[src/rtl/transmitter_ash_if.sv]
// -----------------------------------------------------------------------------
// transmitter_ash_if
//   Byte handshake between a producer and the transmitter_ash serialiser.
//
//   TX_Data  : byte offered by the producer (sampled only on accept)
//   Valid_tx : producer has a byte on TX_Data
//   Ready_tx : transmitter holding register is empty
//
//   A byte moves on any posedge where Valid_tx and Ready_tx are both high.
//   master = producer side, slave = transmitter side.
// -----------------------------------------------------------------------------
interface transmitter_ash_if;
    logic [7:0] TX_Data;
    logic       Valid_tx;
    logic       Ready_tx;

    modport master (
        output TX_Data,
        output Valid_tx,
        input  Ready_tx
    );

    modport slave (
        input  TX_Data,
        input  Valid_tx,
        output Ready_tx
    );
endinterface

[src/rtl/transmitter_ash.sv]
// -----------------------------------------------------------------------------
// transmitter_ash
//   UART-style serial transmitter with a one-entry holding register.
//   Frame: start bit (0), 8 data bits LSB first, optional parity bit,
//   stop bit (1). Every bit lasts CLKS_PER_BIT clock cycles.
//
// Parameters
//   CLKS_PER_BIT : clk cycles per serial bit, 2..256
//   PARITY_EN    : 1 = parity bit included in the frame, 0 = omitted
//   PARITY_ODD   : 0 = even parity, 1 = odd parity
//
// Ports
//   clk    : single clock, everything on posedge
//   reset  : synchronous, active-high
//   bus    : byte handshake (TX_Data / Valid_tx / Ready_tx), slave side
//   TXD    : registered serial line, idles high
//   Busy   : high whenever a frame is in progress (FSM not IDLE)
//   Done   : one-cycle pulse during the last cycle of each stop bit
// -----------------------------------------------------------------------------
module transmitter_ash #(
    parameter int CLKS_PER_BIT = 16,
    parameter int PARITY_EN    = 1,
    parameter int PARITY_ODD   = 0
) (
    input  logic                clk,
    input  logic                reset,
    transmitter_ash_if.slave    bus,
    output logic                TXD,
    output logic                Busy,
    output logic                Done
);

    localparam int             CW       = $clog2(CLKS_PER_BIT);
    localparam logic [CW-1:0]  CNT_LAST = CW'(CLKS_PER_BIT - 1);
    localparam logic [CW-1:0]  CNT_PRE  = CW'(CLKS_PER_BIT - 2);
    localparam logic           PAR_ON   = (PARITY_EN != 0);
    localparam logic           ODD_BIT  = (PARITY_ODD != 0);

    typedef enum logic [2:0] {
        S_IDLE   = 3'd0,
        S_START  = 3'd1,
        S_DATA   = 3'd2,
        S_PARITY = 3'd3,
        S_STOP   = 3'd4
    } state_t;

    state_t         state_q;
    logic [CW-1:0]  cnt_q;
    logic [2:0]     bit_idx_q;
    logic [7:0]     shift_q;
    logic           par_q;
    logic [7:0]     hold_q;
    logic           hold_full_q;
    logic           txd_q;
    logic           done_q;

    logic           accept;
    logic           bit_end;
    logic           load_go;

    assign bus.Ready_tx = !hold_full_q;
    assign accept       = bus.Valid_tx && !hold_full_q;
    assign bit_end      = (cnt_q == CNT_LAST);

    // A held byte is launched from IDLE, or straight out of the final stop
    // cycle so back-to-back frames have no idle gap between them.
    assign load_go = hold_full_q &&
                     ((state_q == S_IDLE) || ((state_q == S_STOP) && bit_end));

    always_ff @(posedge clk) begin
        if (reset) begin
            state_q     <= S_IDLE;
            cnt_q       <= '0;
            bit_idx_q   <= '0;
            shift_q     <= '0;
            par_q       <= 1'b0;
            hold_q      <= '0;
            hold_full_q <= 1'b0;
            txd_q       <= 1'b1;
            done_q      <= 1'b0;
        end else begin
            done_q <= 1'b0;

            if (accept) begin
                hold_q      <= bus.TX_Data;
                hold_full_q <= 1'b1;
            end

            // TXD is registered: each transition writes the level of the
            // bit that the next cycle belongs to.
            case (state_q)
                S_IDLE: begin
                    txd_q <= 1'b1;
                    cnt_q <= '0;
                end

                S_START: begin
                    if (bit_end) begin
                        cnt_q     <= '0;
                        bit_idx_q <= '0;
                        state_q   <= S_DATA;
                        txd_q     <= shift_q[0];
                    end else begin
                        cnt_q <= cnt_q + 1'b1;
                    end
                end

                S_DATA: begin
                    if (bit_end) begin
                        cnt_q <= '0;
                        if (bit_idx_q == 3'd7) begin
                            if (PAR_ON) begin
                                state_q <= S_PARITY;
                                txd_q   <= par_q;
                            end else begin
                                state_q <= S_STOP;
                                txd_q   <= 1'b1;
                            end
                        end else begin
                            bit_idx_q <= bit_idx_q + 3'd1;
                            shift_q   <= {1'b0, shift_q[7:1]};
                            txd_q     <= shift_q[1];
                        end
                    end else begin
                        cnt_q <= cnt_q + 1'b1;
                    end
                end

                S_PARITY: begin
                    if (bit_end) begin
                        cnt_q   <= '0;
                        state_q <= S_STOP;
                        txd_q   <= 1'b1;
                    end else begin
                        cnt_q <= cnt_q + 1'b1;
                    end
                end

                S_STOP: begin
                    if (bit_end) begin
                        cnt_q   <= '0;
                        state_q <= S_IDLE;
                        txd_q   <= 1'b1;
                    end else begin
                        cnt_q <= cnt_q + 1'b1;
                        // Registered pulse lands on the final stop cycle.
                        if (cnt_q == CNT_PRE) begin
                            done_q <= 1'b1;
                        end
                    end
                end

                default: begin
                    state_q <= S_IDLE;
                    cnt_q   <= '0;
                    txd_q   <= 1'b1;
                end
            endcase

            // Launch overrides the state-local updates above. Accept and
            // launch never coincide: accept needs hold empty, launch needs
            // it full.
            if (load_go) begin
                shift_q     <= hold_q;
                par_q       <= (^hold_q) ^ ODD_BIT;
                hold_full_q <= 1'b0;
                state_q     <= S_START;
                cnt_q       <= '0;
                txd_q       <= 1'b0;
            end
        end
    end

    assign TXD  = txd_q;
    assign Busy = (state_q != S_IDLE);
    assign Done = done_q;

endmodule

[src/flat_wrapper.sv]
// flat-port wrapper written by rule: the top's interface ports become plain ports
module transmitter_ash_flat 
#(
    parameter int CLKS_PER_BIT = 16,
    parameter int PARITY_EN    = 1,
    parameter int PARITY_ODD   = 0
)
  (clk, reset, TXD, Busy, Done, bus_TX_Data, bus_Valid_tx, bus_Ready_tx);
  transmitter_ash_if bus_i ();
  input  logic clk;
  input  logic reset;
  output logic TXD;
  output logic Busy;
  output logic Done;
  input wire logic [$bits(bus_i.TX_Data)-1:0] bus_TX_Data;
  input wire logic [$bits(bus_i.Valid_tx)-1:0] bus_Valid_tx;
  output wire logic [$bits(bus_i.Ready_tx)-1:0] bus_Ready_tx;
  assign bus_i.TX_Data = bus_TX_Data;
  assign bus_i.Valid_tx = bus_Valid_tx;
  assign bus_Ready_tx = bus_i.Ready_tx;
  transmitter_ash #(.CLKS_PER_BIT(CLKS_PER_BIT), .PARITY_EN(PARITY_EN), .PARITY_ODD(PARITY_ODD)) u_core (.clk(clk), .reset(reset), .bus(bus_i), .TXD(TXD), .Busy(Busy), .Done(Done));
endmodule
[config.mk]
export PLATFORM = asap7
export DESIGN_NAME = transmitter_ash_flat
export DESIGN_NICKNAME = d
export VERILOG_FILES = /design/src/rtl/transmitter_ash_if.sv /design/src/rtl/transmitter_ash.sv /design/src/flat_wrapper.sv
export SDC_FILE = /design/constraint.sdc
export NUM_CORES = 1
export LEC_CHECK = 0
export ABC_AREA = 1
export BUFFER_PORTS_ARGS = -buffer_cell BUFx2_ASAP7_75t_R
export CAP_MARGIN = 20
export CORE_ASPECT_RATIO = 0.75
export CORE_MARGIN = 1
export CORE_UTILIZATION = 55
export CORNER = WC
export CTS_BUF_LIST = BUFx4_ASAP7_75t_R
export DETAILED_ROUTE_END_ITERATION = 10
export PLACE_DENSITY_LB_ADDON = 0.05
export SLEW_MARGIN = 5
export SYNTH_ARGS = -nofsm -noshare
export SYNTH_HDL_FRONTEND = slang
export SYNTH_SLANG_ARGS = --single-unit
[constraint.sdc]
# times in ps, capacitances in fF
create_clock -name clk -period 350 [get_ports clk]
set_input_delay 35 -clock clk [delete_from_list [all_inputs] [get_ports clk]]
set_output_delay 35 -clock clk [all_outputs]
set_load 0.5 [all_outputs]
* Word-level counts from Yosys, hierarchy flattened
Index checks and enable logic that the tools add are counted.
** Word-level totals
- Register bits :: 30
- Input port bits :: 11
- Output and inout bits :: 4
- Logic and storage cells :: 78
** Cells by class
- Add/subtract/negate cells :: 2
- Equal/unequal tests :: 21
- Mux-type cells :: 21
- Bitwise logic cells :: 3
- Reduce and logical (&&, ||, !) cells :: 21
** Operators with widths (count)
- $mux 8 :: 4
- $mux 3 :: 7
- $ne 3x1->1 const B :: 6
- $pmux 3 s5 :: 1
- $ne 2x1->1 const B :: 7
- $reduce_and 6->1 :: 2
- $eq 4x4->1 const B :: 2
- $reduce_or 4->1 :: 2
- $reduce_xor 8->1 :: 1
- $mux 1 :: 7
- $eq 3x2->1 const B :: 2
- $eq 3x3->1 const B :: 2
- $pmux 3 s2 :: 1
- $reduce_and 3->1 :: 2
- $reduce_bool 2->1 :: 3
- $add 4x1->4 const B :: 1
- $reduce_and 4->1 :: 1
- $reduce_or 2->1 :: 2
- $add 3x1->3 const B :: 1
- $eq 3x1->1 const B :: 1
- $logic_and 1x1->1 :: 3
- $logic_not 3->1 :: 1
- $not 1->1 :: 3
- $pmux 1 s3 :: 1
- other kinds (5) :: 5

* Longest topological paths before layout
Gate-level depths: netlist (run 1).
- Word-level depth :: 6
- Depth in mapped cells :: 7
- Mapped depth without buffers :: 7

* Worst setup path after synthesis (run 1)
Ideal clock, no wire load.
- Path type :: reg2reg
- From :: register u_core.state_q[0]
- To :: register u_core.shift_q[1]
- Library setup time :: 29.9 ps
- Data arrival time :: 354.8 ps
- Required time :: 320.1 ps
- Setup slack :: -34.7 ps
- Cell stages (with the launch flop) :: 7
- Path buffers :: 1
- Clock period less this slack :: 384.7 ps
- Cells stage by stage :: DFFHQNx1 AND3x1 BUFx6f OAI21x1 NAND2x2 OAI21x1 NOR2x2
** On the way
- Word-level cells in the longest chain between the ends :: 6
- Elaborated cells between the ends (all ways) :: 11
- Classes of those cells :: eq/ne: 3; mux: 1; reduce/logical: 7
** Ends and longest elaborated chain
- from (decl) :: line transmitter_ash.sv:47 : state_t state_q;
- from (signal assigned) :: line transmitter_ash.sv:72 : state_q <= S_IDLE;
- from (signal assigned) :: line transmitter_ash.sv:101 : state_q <= S_DATA;
- from (signal assigned) :: line transmitter_ash.sv:113 : state_q <= S_PARITY;
- $eq 3x3->1 :: line transmitter_ash.sv:68 : ((state_q == S_IDLE) || ((state_q == S_STOP) && bit_end));
- $logic_and 1x1->1 :: line transmitter_ash.sv:68
- $logic_or 1x1->1 :: line transmitter_ash.sv:68
- $logic_and 1x1->1 :: line transmitter_ash.sv:67 : assign load_go = hold_full_q &&
- $ne 2x1->1 (no line) / $reduce_bool 2->1 (equally long branches)
- $reduce_and 3->1 (no line)
- to (signal assigned) :: line transmitter_ash.sv:121 : shift_q <= {1'b0, shift_q[7:1]};
- to (signal assigned) :: line transmitter_ash.sv:164 : shift_q <= hold_q;
- to (decl) :: line transmitter_ash.sv:50 : logic [7:0] shift_q;
Parallel ways exist; a longest one is shown, timed or not.
A chain may end at the register's enable or synchronous reset.

* Worst setup path after layout (run 1)
- From :: register u_core.state_q[2]
- To :: register u_core.shift_q[6]
Same word-level chain as after synthesis.

==> results of run 1 <==
cell type report:
class / count / share of cell area [%]
clock buffers: 6 / 1.91
clock inverters: 2 / 0.364
inverters: 28 / 4.01
multi-input cells: 134 / 49.1
flip-flops and latches: 30 / 27.3
well taps: 44 / 4.01
repair buffers: 51 / 13.3
worst max-delay path, delay by kind of cell (launching register included):
family / cells / cell delay (ps)
AOI/OAI and AO/OA: 1 / 34
and+or+nand+nor: 5 / 165
DFF: 1 / 101
buffers and inverters: 1 / 41
placed cells by master, fill, tap and decap left out:
cell type | netlist | layout
BUFx4_ASAP7_75t_R | 0 | 6
AOI21x1_ASAP7_75t_R | 14 | 14
BUFx2_ASAP7_75t_R | 10 | 36
NOR2x1_ASAP7_75t_R | 23 | 21
OA211x2_ASAP7_75t_R | 8 | 8
AND2x2_ASAP7_75t_R | 7 | 7
AND5x1_ASAP7_75t_R | 1 | 1
AND3x1_ASAP7_75t_R | 5 | 5
NOR3x1_ASAP7_75t_R | 7 | 7
OAI21x1_ASAP7_75t_R | 15 | 15
BUFx3_ASAP7_75t_R | 1 | 9
AO21x1_ASAP7_75t_R | 4 | 4
INVx1_ASAP7_75t_R | 26 | 24
DFFHQNx1_ASAP7_75t_R | 30 | 30
INVx2_ASAP7_75t_R | 2 | 6
AND4x2_ASAP7_75t_R | 1 | 1
AND4x1_ASAP7_75t_R | 1 | 1
NAND3x1_ASAP7_75t_R | 3 | 3
XNOR2x2_ASAP7_75t_R | 2 | 2
NAND2x2_ASAP7_75t_R | 4 | 5
NAND3x2_ASAP7_75t_R | 1 | 1
OA21x2_ASAP7_75t_R | 4 | 4
XOR2x2_ASAP7_75t_R | 6 | 6
BUFx4f_ASAP7_75t_R | 0 | 1
BUFx6f_ASAP7_75t_R | 2 | 5
NAND2x1_ASAP7_75t_R | 15 | 14
AOI211x1_ASAP7_75t_R | 5 | 5
OR3x1_ASAP7_75t_R | 1 | 1
NOR2x2_ASAP7_75t_R | 7 | 9
what timing repair did:
action	4_1_cts	5_1_grt
gates resized for setup	1	11
endpoints found under the hold margin	4	0
setup buffers	2	5
pin swaps	0	6
endpoints found under the setup margin	6	16
hold buffers	2	0
worst paths after layout:
check               startpoint                 to  cells after the start
max          u_core.state_q[2]  u_core.shift_q[6]                      7
min             bus_TX_Data[4]   u_core.hold_q[4]                      2
max reg2reg  u_core.state_q[2]  u_core.shift_q[6]                      7
min reg2reg         u_core.TXD         u_core.TXD                      2
Yosys cell counts (2+ instances only):
library cell / number / share of area, %
INVx1_ASAP7_75t_R: 26 / 4.3
BUFx6f_ASAP7_75t_R: 2 / 1.1
NAND2x1_ASAP7_75t_R: 15 / 4.9
XNOR2x2_ASAP7_75t_R: 2 / 1.2
OAI21x1_ASAP7_75t_R: 15 / 6.6
OA211x2_ASAP7_75t_R: 8 / 3.5
BUFx2_ASAP7_75t_R: 10 / 2.7
AOI211x1_ASAP7_75t_R: 5 / 3.3
INVx2_ASAP7_75t_R: 2 / 0.44
AO21x1_ASAP7_75t_R: 4 / 1.3
OA21x2_ASAP7_75t_R: 4 / 1.5
DFFHQNx1_ASAP7_75t_R: 30 / 33
AOI21x1_ASAP7_75t_R: 14 / 6.1
NAND2x2_ASAP7_75t_R: 4 / 2.2
AND3x1_ASAP7_75t_R: 5 / 1.6
XOR2x2_ASAP7_75t_R: 6 / 3.6
AND2x2_ASAP7_75t_R: 7 / 2.3
NOR2x1_ASAP7_75t_R: 23 / 7.6
NAND3x1_ASAP7_75t_R: 3 / 1.8
NOR2x2_ASAP7_75t_R: 7 / 3.8
NOR3x1_ASAP7_75t_R: 7 / 4.2
power groups by stage:
stage	clock, mW	sequential (mW)	combinational [mW]
finish	0.0532	0.0925	0.0512
CTS	0.0542	0.0925	0.0507
global placement	0	0.0953	0.0496
global route	0.0567	0.0928	0.0539
floorplan	0	0.0953	0.0417
detailed placement	0	0.0954	0.0502
stage by stage:
stage | area [µm²] | setup TNS, ps
2_1_floorplan | 26.6 | -333
3_3_place_gp | 30.1 | -0.0486
3_5_place_dp | 30.1 | -12.0
4_1_cts | 31.2 | 0
5_1_grt | 32.0 | -41.3
6_report | 32.0 | 0
metal layers:
metal | share of wire (%) | up-vias | routed length [µm]
M1 | - | 749 | -
M5 | 2.0 | 0 | 9
M3 | 49 | 70 | 226
M7 | 0 | - | 0
M2 | 42 | 969 | 194
M6 | 0 | 0 | 0
M4 | 6.1 | 16 | 28
logic make-up (layout without fill, tap and decap cells):
kind of cell / after synthesis / in the layout / share of synthesized area (%)
buf+inv: 41 / 87 / 8.87
xor+xnor: 8 / 8 / 4.82
compound gates: 50 / 50 / 22.3
simple gates: 76 / 76 / 31.1
flops: 30 / 30 / 32.8
state kept, by name, indices dropped and copies added, names as in the netlist:
signal,flops
u_core.Done,1
u_core.TXD,1
u_core.bit_idx_q,3
u_core.cnt_q,4
u_core.hold_full_q,1
u_core.hold_q,8
u_core.par_q,1
u_core.shift_q,8
u_core.state_q,3
==> qor.json, run 1 <==
{
  "globalplace.congestion": 0.513,
  "clock_power_share_pct": 27.0,
  "p_seq_share_pct": 47.0,
  "cts_tree": "built",
  "core.rowCount": 22,
  "worst_hold_path_type": "input port to flop",
  "worstPathMaxFanout": 7,
  "final_critical_path_setup_slack_ps": 3.18,
  "hold_viol": 0,
  "report.power.total_mw": 0.197,
  "route.detailed.wl_per_inst_um": 1.55,
  "grt_start_max_net_pins": 17,
  "hold_slack_ps": 4.52,
  "power_switching_share_pct": 29.9,
  "vias": 1804,
  "seq_area_um2": 8.75,
  "post_route_cells_drive_above_1_share_pct": 42.2,
  "cts.path.max_buffers": 2,
  "drv.max_cap_violation_count": 0,
  "insertedDiodeCount": 0,
  "syn_area_um2": 26.6,
  "final.min_clock_period_ps": 347,
  "io_pins": 15,
  "io_buffer_count": 14,
  "syn_inst": 205,
  "final_core_util_pct": 67.4,
  "run_status": "completed",
  "asyncSetResetFlopFracSynth_pct": 0,
  "end_kind": "flop",
  "power.internal_mw": 0.138,
  "setup_viol": 0,
  "first_pass_grt_wire_length_um": 780,
  "power.leakage_nw": 402,
  "worst-setup-path-type": "flop to flop",
  "avgSynthCellArea_um2": 0.130,
  "clock_latency_ps": 78,
  "drt_iter0_drc": 13,
  "clock_skew_ps": 4.79,
  "gr-usage-all-layers_pct": 7.50,
  "slew_headroom_pct": 73.2,
  "floorplan.die.width_um": 10.0,
  "clk_pin_slew_ps": 31,
  "dp_hpwl_um": 347,
  "area_delta_synth_final_pct": 20.1,
  "cp_data_arrival_time_ps": 421,
  "ir_worst_vdd_mv": 2.28,
  "synth-main-ff-cell": "DFFHQNx1_ASAP7_75t_R",
  "cts_max_level": 2,
  "use_m4_pct": 2.85,
  "numCtsBuffers": 5,
  "design.core.area_um2": 47.5,
  "detailedPlace.worstSlack_ps": -3.15,
  "p_per_area_nw_per_um2": 6150,
  "worst_path_max_delay_cell": "DFFHQNx1_ASAP7_75t_R",
  "drcViolationCount": 0,
  "grt.busiest_layer": "M2",
  "post-route-period-util_pct": 99.1,
  "yosysUniqueCellTypes": 27,
  "layoutNonFillerInstCount": 295,
  "n_fill_cell": 272,
  "routed_wirelength_um": 458,
  "ys_seq_area_share_pct": 32.8,
  "power.switching_mw": 0.0589,
  "postSynthNetCount": 216,
  "final_net_count": 261,
  "synth_seq_cells": 30,
  "chipHeight_um": 8.03,
  "tightest_slew_ps": 85.9,
  "detail-route-antenna-nets": 0,
  "clockRootBuffer": "BUFx4_ASAP7_75t_R",
  "path_cells": "BUFx6f > NAND3x2 > NOR2x2 > NAND2x2 > NAND2x2 > OAI21x1 > NOR2x2",
  "setup_repair_after_global_routing_missed_its_margin": "true",
  "fp.dieArea_um2": 80.5,
  "multiInputGateArea_um2": 15.7,
  "routed_via_density": 6.12,
  "worst-endpoint-required_ps": 424,
  "final_max_slew_viol_count": 0,
  "yosysWarningCount": 1,
  "max_stage_delay_ps": 101,
  "use_m3_pct": 14.1,
  "detail_route.first_pass.iterations": 4,
  "globalRouteOverflowTotal": 0,
  "starting_density_of_the_core_pct": 56.1,
  "timing.reg2reg.setup_slack_ps": 3,
  "fmax_ghz": 2.88,
  "comb_power_share_pct": 26.0,
  "grt_util_m2_pct": 17.7,
  "grt_pass1_vias": 1752,
  "cts_num_sinks": 30,
  "crit_path_start_kind": "flop",
  "number_of_placed_instances_with_taps_included": 278
}
Power figures use the tool's default switching activity.
==> inputs of run 2 (changes only) <==
ABC_AREA = 0   (was 1)
==> qor.json, run 2 <==
{
  "run_status": "finished with violations",
  "violations": "setup timing",
  "grt_pass1_vias": 1654,
  "detail-route-antenna-nets": 0,
  "area_delta_synth_final_pct": 15.5,
  "ir_worst_vdd_mv": 2.27,
  "cp_data_arrival_time_ps": 428,
  "path_cells": "NAND2x2 > BUFx6f > XNOR2x2 > NAND2x1 > AND2x2 > AO221x1",
  "io_pins": 15,
  "ys_seq_area_share_pct": 35.4,
  "globalplace.congestion": 0.540,
  "design.core.area_um2": 43.5,
  "synth_top_area_cell": "DFFHQNx1_ASAP7_75t_R",
  "clock_latency_ps": 78,
  "crit_path_start_kind": "flop",
  "clockRootBuffer": "BUFx4_ASAP7_75t_R",
  "chipHeight_um": 7.80,
  "floorplan.die.width_um": 9.74,
  "worst-setup-path-type": "flop to flop",
  "globalRouteOverflowTotal": 0,
  "final_net_count": 234,
  "grt_start_max_net_pins": 17,
  "worst_hold_path_type": "input port to flop",
  "clk_pin_slew_ps": 31,
  "hold_viol": 0,
  "vias": 1684,
  "drv.max_cap_violation_count": 0,
  "detail_route.first_pass.iterations": 2,
  "largest_registers": "u_core.hold_q (8), u_core.shift_q (8), u_core.cnt_q (4)",
  "numCtsBuffers": 5,
  "worst_path_max_delay_cell": "DFFHQNx1_ASAP7_75t_R",
  "max_stage_delay_ps": 115,
  "first_pass_grt_wire_length_um": 694,
  "final_max_slew_viol_count": 0,
  "leading_cell_types_in_the_layout_fill_and_taps_excluded": "BUFx2_ASAP7_75t_R (40), DFFHQNx1_ASAP7_75t_R (30), OA211x2_ASAP7_75t_R (19), NAND2x1_ASAP7_75t_R (18), INVx1_ASAP7_75t_R (17)",
  "route.detailed.wl_per_inst_um": 1.59,
  "timing.reg2reg.setup_slack_ps": -20,
  "routed_via_density": 6.33,
  "starting_density_of_the_core_pct": 56.8,
  "post-route-period-util_pct": 106,
  "avgSynthCellArea_um2": 0.131,
  "tightest_slew_ps": 104,
  "crit_buf_inv": 1,
  "report.power.total_mw": 0.190,
  "post_route_cells_drive_above_1_share_pct": 52.7,
  "clock_skew_ps": 5.16,
  "asyncSetResetFlopFracSynth_pct": 0,
  "critical-path-top-delay-family": "flip-flops",
  "slew_headroom_pct": 67.6,
  "insertedDiodeCount": 0,
  "core.rowCount": 21,
  "p_per_area_nw_per_um2": 6670,
  "worst-endpoint-required_ps": 409,
  "setup_repair_after_global_routing_missed_its_margin": "true",
  "final_critical_path_setup_slack_ps": -19.5,
  "detailedPlace.worstSlack_ps": -27.7,
  "yosysUniqueCellTypes": 29,
  "routed_wirelength_um": 423,
  "synth-main-ff-cell": "DFFHQNx1_ASAP7_75t_R",
  "cts_max_level": 2,
  "worstPathMaxFanout": 5,
  "end_kind": "flop",
  "cts.path.max_buffers": 2,
  "drcViolationCount": 0,
  "power.leakage_nw": 379,
  "cts_num_sinks": 30,
  "post-synth-top-count-cell": "DFFHQNx1_ASAP7_75t_R",
  "syn_area_um2": 24.7,
  "cts_tree": "built",
  "postSynthNetCount": 199,
  "syn_inst": 188,
  "fp.dieArea_um2": 76.0,
  "synth_seq_cells": 30,
  "gr-usage-all-layers_pct": 7.16,
  "drt_iter0_drc": 31,
  "setup_viol": 18,
  "synthTopCellsByArea": "DFFHQNx1_ASAP7_75t_R (35%), OA211x2_ASAP7_75t_R (9.0%), NAND2x1_ASAP7_75t_R (7.1%)",
  "synth.cells.most_frequent": "DFFHQNx1_ASAP7_75t_R (30), NAND2x1_ASAP7_75t_R (20), INVx1_ASAP7_75t_R (19), OA211x2_ASAP7_75t_R (19), BUFx2_ASAP7_75t_R (14)",
  "synth_largest_type_area_fraction_pct": 35.4,
  "fmax_ghz": 2.71,
  "layout_commonest_cell": "BUFx2_ASAP7_75t_R",
  "io_buffer_count": 14,
  "yosysWarningCount": 1,
  "final.min_clock_period_ps": 370,
  "dp_hpwl_um": 301
}
-- run 2: cell types whose count changed after synthesis, sizes merged, moves of 4 or more --
cell,change
OR4,+5
OA211,+11
OR2,+7
NAND3,-4
OAI21,-6
INV,-9
XOR2,-4
OR3,+5
NOR3,-6
XNOR2,+6
NOR2,-29
AOI21,-10
BUF,+17
-- run 2: metal layers --
| layer | wire length [µm] | global-route usage, % | share of wire, % | up-vias |
|---|---|---|---|---|
| M1 | - | - | - | 686 |
| M2 | 170 | 14.4 | 40 | 904 |
| M3 | 198 | 14.5 | 47 | 75 |
| M4 | 40 | 3.39 | 9.5 | 19 |
| M5 | 14 | 2.81 | 3.3 | 0 |
| M6 | 0 | 0 | 0 | 0 |
| M7 | 0 | 0 | 0 | - |
-- run 2: worst paths after layout --
path / depth (start not counted) / endpoint / start
worst max register to register: 6 / u_core.TXD / u_core.state_q[0]
worst min register to register: 2 / u_core.par_q / u_core.par_q
worst max-delay path: 6 / u_core.TXD / u_core.state_q[0]
worst min-delay path: 2 / u_core.hold_q[1] / bus_TX_Data[1]
-- run 2: report_power, final --
group          internal (mW)  leakage [nW]  switching (mW)
clock                 0.0252          11.3          0.0277
combinational         0.0281           288          0.0188
sequential            0.0862          79.9         0.00388
-- run 2: worst reg2reg max path, stage by stage, from the launching register on --
cell and delay [ps]:
DFFHQNx1_ASAP7_75t_R 115, NAND2x2_ASAP7_75t_R 49, BUFx6f_ASAP7_75t_R 36, XNOR2x2_ASAP7_75t_R 55, NAND2x1_ASAP7_75t_R 23, AND2x2_ASAP7_75t_R 35
AO221x1_ASAP7_75t_R 37
-- run 2: layout make-up --
cell class / count / area (µm²)
timing repair buffer: 58 / 4.78
tap: 42 / 1.22
sequential: 30 / 8.75
clock buffer: 6 / 0.612
clock inverter: 2 / 0.117
multi-input combinational: 109 / 12.2
inverter: 19 / 0.860
fill: 242 / 14.9
-- run 2: logic make-up after synthesis --
group	after synthesis	synth area share, %
AOI/OAI and AO/OA	44	21.3
xor gates and xnor gates	10	6.49
adders and majority gates	1	0.531
buffers and inverters	49	15.9
DFF	30	35.4
and+or+nand+nor	54	20.4
-- run 2: repair_timing --
item | in CTS | in global routing
gates resized for setup | 4 | 11
setup buffers | 7 | 2
endpoints found under the hold margin | 5 | 0
pin swaps | 8 | 9
hold buffers | 1 | 0
cloned | 0 | 1
setup endpoints to repair | 17 | 21
-- run 2: through the flow --
| stage | cells | setup TNS [ps] | utilization (%) | area, µm² | hold WS (ps) |
|---|---|---|---|---|---|
| 6_report | 266 | -210 | 65.6 | 28.5 | 4.33 |
| 5_1_grt | 266 | -384 | 65.6 | 28.5 | 1.41 |
| 4_1_cts | 263 | -199 | 64.5 | 28.0 | 3.11 |
| 3_5_place_dp | 247 | -220 | 61.2 | 26.6 | 81.4 |
| 3_3_place_gp | 247 | -149 | 61.2 | 26.6 | 80.5 |
| 2_1_floorplan | 188 | -557 | - | 24.7 | 71.4 |
==> inputs of run 3 (changes only) <==
BUFFER_PORTS_ARGS = default   (was -buffer_cell BUFx2_ASAP7_75t_R)
DONT_BUFFER_PORTS = 1   (was default)
==> qor.json, run 3 (same netlist as run 2, synthesis figures left out) <==
{
  "routed_wirelength_um": 407,
  "clk_pin_slew_ps": 29,
  "io_pins": 15,
  "end_kind": "flop",
  "layoutNonFillerInstCount": 260,
  "globalRouteOverflowTotal": 0,
  "max_stage_delay_ps": 111,
  "worst_path_max_delay_cell": "DFFHQNx1_ASAP7_75t_R",
  "clockRootBuffer": "BUFx4_ASAP7_75t_R",
  "gr-usage-all-layers_pct": 7.01,
  "post_route_cells_drive_above_1_share_pct": 50.0,
  "detail_route.first_pass.iterations": 4,
  "hold_slack_ps": -56.9,
  "first_pass_grt_wire_length_um": 682,
  "run_status": "finished with violations",
  "dp_hpwl_um": 291,
  "grt_pass1_vias": 1568,
  "starting_density_of_the_core_pct": 56.8,
  "core.rowCount": 21,
  "vias": 1595,
  "tightest_slew_ps": 141,
  "slew_headroom_pct": 56.0,
  "p_per_area_nw_per_um2": 6770,
  "setup_viol": 16,
  "floorplan.die.width_um": 9.74,
  "drv.max_cap_violation_count": 0,
  "area_delta_synth_final_pct": 14.0,
  "violations": "hold timing, setup timing",
  "cp_data_arrival_time_ps": 426,
  "path_cells": "BUFx3 > OR3x1 > AO32x1 > BUFx3 > OAI21x1 > OA211x2",
  "globalplace.congestion": 0.586,
  "power.leakage_nw": 371,
  "worst_hold_path_type": "input port to flop",
  "detail-route-antenna-nets": 0,
  "number_of_placed_instances_with_taps_included": 234,
  "chipHeight_um": 7.80,
  "cts.hold.buffers_added": 9,
  "final_net_count": 229,
  "cts.path.max_buffers": 2,
  "ir_worst_vdd_mv": 2.48,
  "final_max_slew_viol_count": 0,
  "final_core_util_pct": 64.8,
  "design.core.area_um2": 43.5,
  "fin_setup_tns_ps": -174,
  "grt_start_max_net_pins": 17,
  "place_area_um2": 25.7,
  "hold_viol": 8,
  "setup_repair_after_global_routing_missed_its_margin": "true",
  "post-route-cell-area_um2": 28.2,
  "post-route-period-util_pct": 104,
  "largest_registers": "u_core.hold_q (8), u_core.shift_q (8), u_core.cnt_q (4)",
  "routed_via_density": 6.13,
  "cts_max_level": 2,
  "worst-setup-path-type": "flop to flop",
  "worstPathMaxFanout": 4,
  "leading_cell_types_in_the_layout_fill_and_taps_excluded": "BUFx2_ASAP7_75t_R (37), DFFHQNx1_ASAP7_75t_R (30), NAND2x1_ASAP7_75t_R (19), OA211x2_ASAP7_75t_R (19), INVx1_ASAP7_75t_R (18)",
  "final.min_clock_period_ps": 365,
  "final_critical_path_setup_slack_ps": -15.1,
  "cts_tree": "built",
  "layout_commonest_cell": "BUFx2_ASAP7_75t_R",
  "drt_iter0_drc": 29,
  "io_buffer_count": 0,
  "fp.dieArea_um2": 76.0,
  "critical-path-top-delay-family": "flip-flops",
  "route.detailed.wl_per_inst_um": 1.57,
  "clock_latency_ps": 76,
  "cts_num_sinks": 30,
  "clock_skew_ps": 3.90,
  "timing.reg2reg.setup_slack_ps": -15,
  "insertedDiodeCount": 0,
  "drcViolationCount": 0,
  "numCtsBuffers": 5,
  "crit_path_start_kind": "flop",
  "crit_buf_inv": 2,
  "worst-endpoint-required_ps": 410,
  "fmax_ghz": 2.74,
  "seq_area_um2": 8.75,
  "multiInputGateArea_um2": 12.2,
  "n_fill_cell": 240,
  "timing.critical_path.mode_cell": "BUFx3_ASAP7_75t_R"
}
==> run 3: per-layer routing <==
layer | wire length, µm | part of all wire (%) | global-route usage, % | vias to the layer above
M2 | 187 | 46 | 16.3 | 854
M3 | 185 | 45 | 13.2 | 56
M5 | 9 | 2.2 | 1.93 | 0
M6 | 0 | 0 | 0 | 0
M7 | 0 | 0 | 0 | -
M4 | 25 | 6.1 | 2.82 | 10
M1 | - | - | - | 675
==> run 3: worst reg2reg max path: stages, from the launching register on <==
cell                  delay (ps)
DFFHQNx1_ASAP7_75t_R         111
BUFx3_ASAP7_75t_R             50
OR3x1_ASAP7_75t_R             42
AO32x1_ASAP7_75t_R            52
BUFx3_ASAP7_75t_R             37
OAI21x1_ASAP7_75t_R           17
OA211x2_ASAP7_75t_R           39
==> run 3: path summary, 6_finish.rpt <==
kind | from | to | cells after the start
max | u_core.state_q[0] | u_core.bit_idx_q[2] | 6
min | reset | u_core.state_q[2] | 1
max reg2reg | u_core.state_q[0] | u_core.bit_idx_q[2] | 6
min reg2reg | u_core.par_q | u_core.par_q | 2
==> run 3: final cells by class <==
class | count | area share, %
Clock buffer | 7 | 2.54
Inverter | 19 | 3.00
Multi-Input combinational cell | 109 | 43.2
Sequential cell | 30 | 31.1
Tap cell | 42 | 4.35
Timing Repair Buffer | 53 | 15.8
==> run 3: what timing repair did <==
action                                 4_1_cts  5_1_grt
pin swaps                                   11       10
gates cloned                                 1        0
setup endpoints to repair                   13       16
gates resized for setup                      4        8
setup buffers                                5        4
endpoints found under the hold margin       17        8
==> run 3: where the power goes <==
part	internal [mW]	switching [mW]	total [mW]
logic	0.0282	0.0181	0.0466
clock network	0.0280	0.0259	0.0539
registers	0.0863	0.00385	0.0902
total	0.142	0.0479	0.191
==> run 3: per-stage QoR <==
| stage | setup WS (ps) | total power, mW |
|---|---|---|
| floorplan | -63.6 | 0.132 |
| global placement | -20.5 | 0.133 |
| detailed placement | -26.8 | 0.134 |
| global route | -24.9 | 0.196 |
| finish | -15.1 | 0.191 |
| CTS | -14.6 | 0.189 |
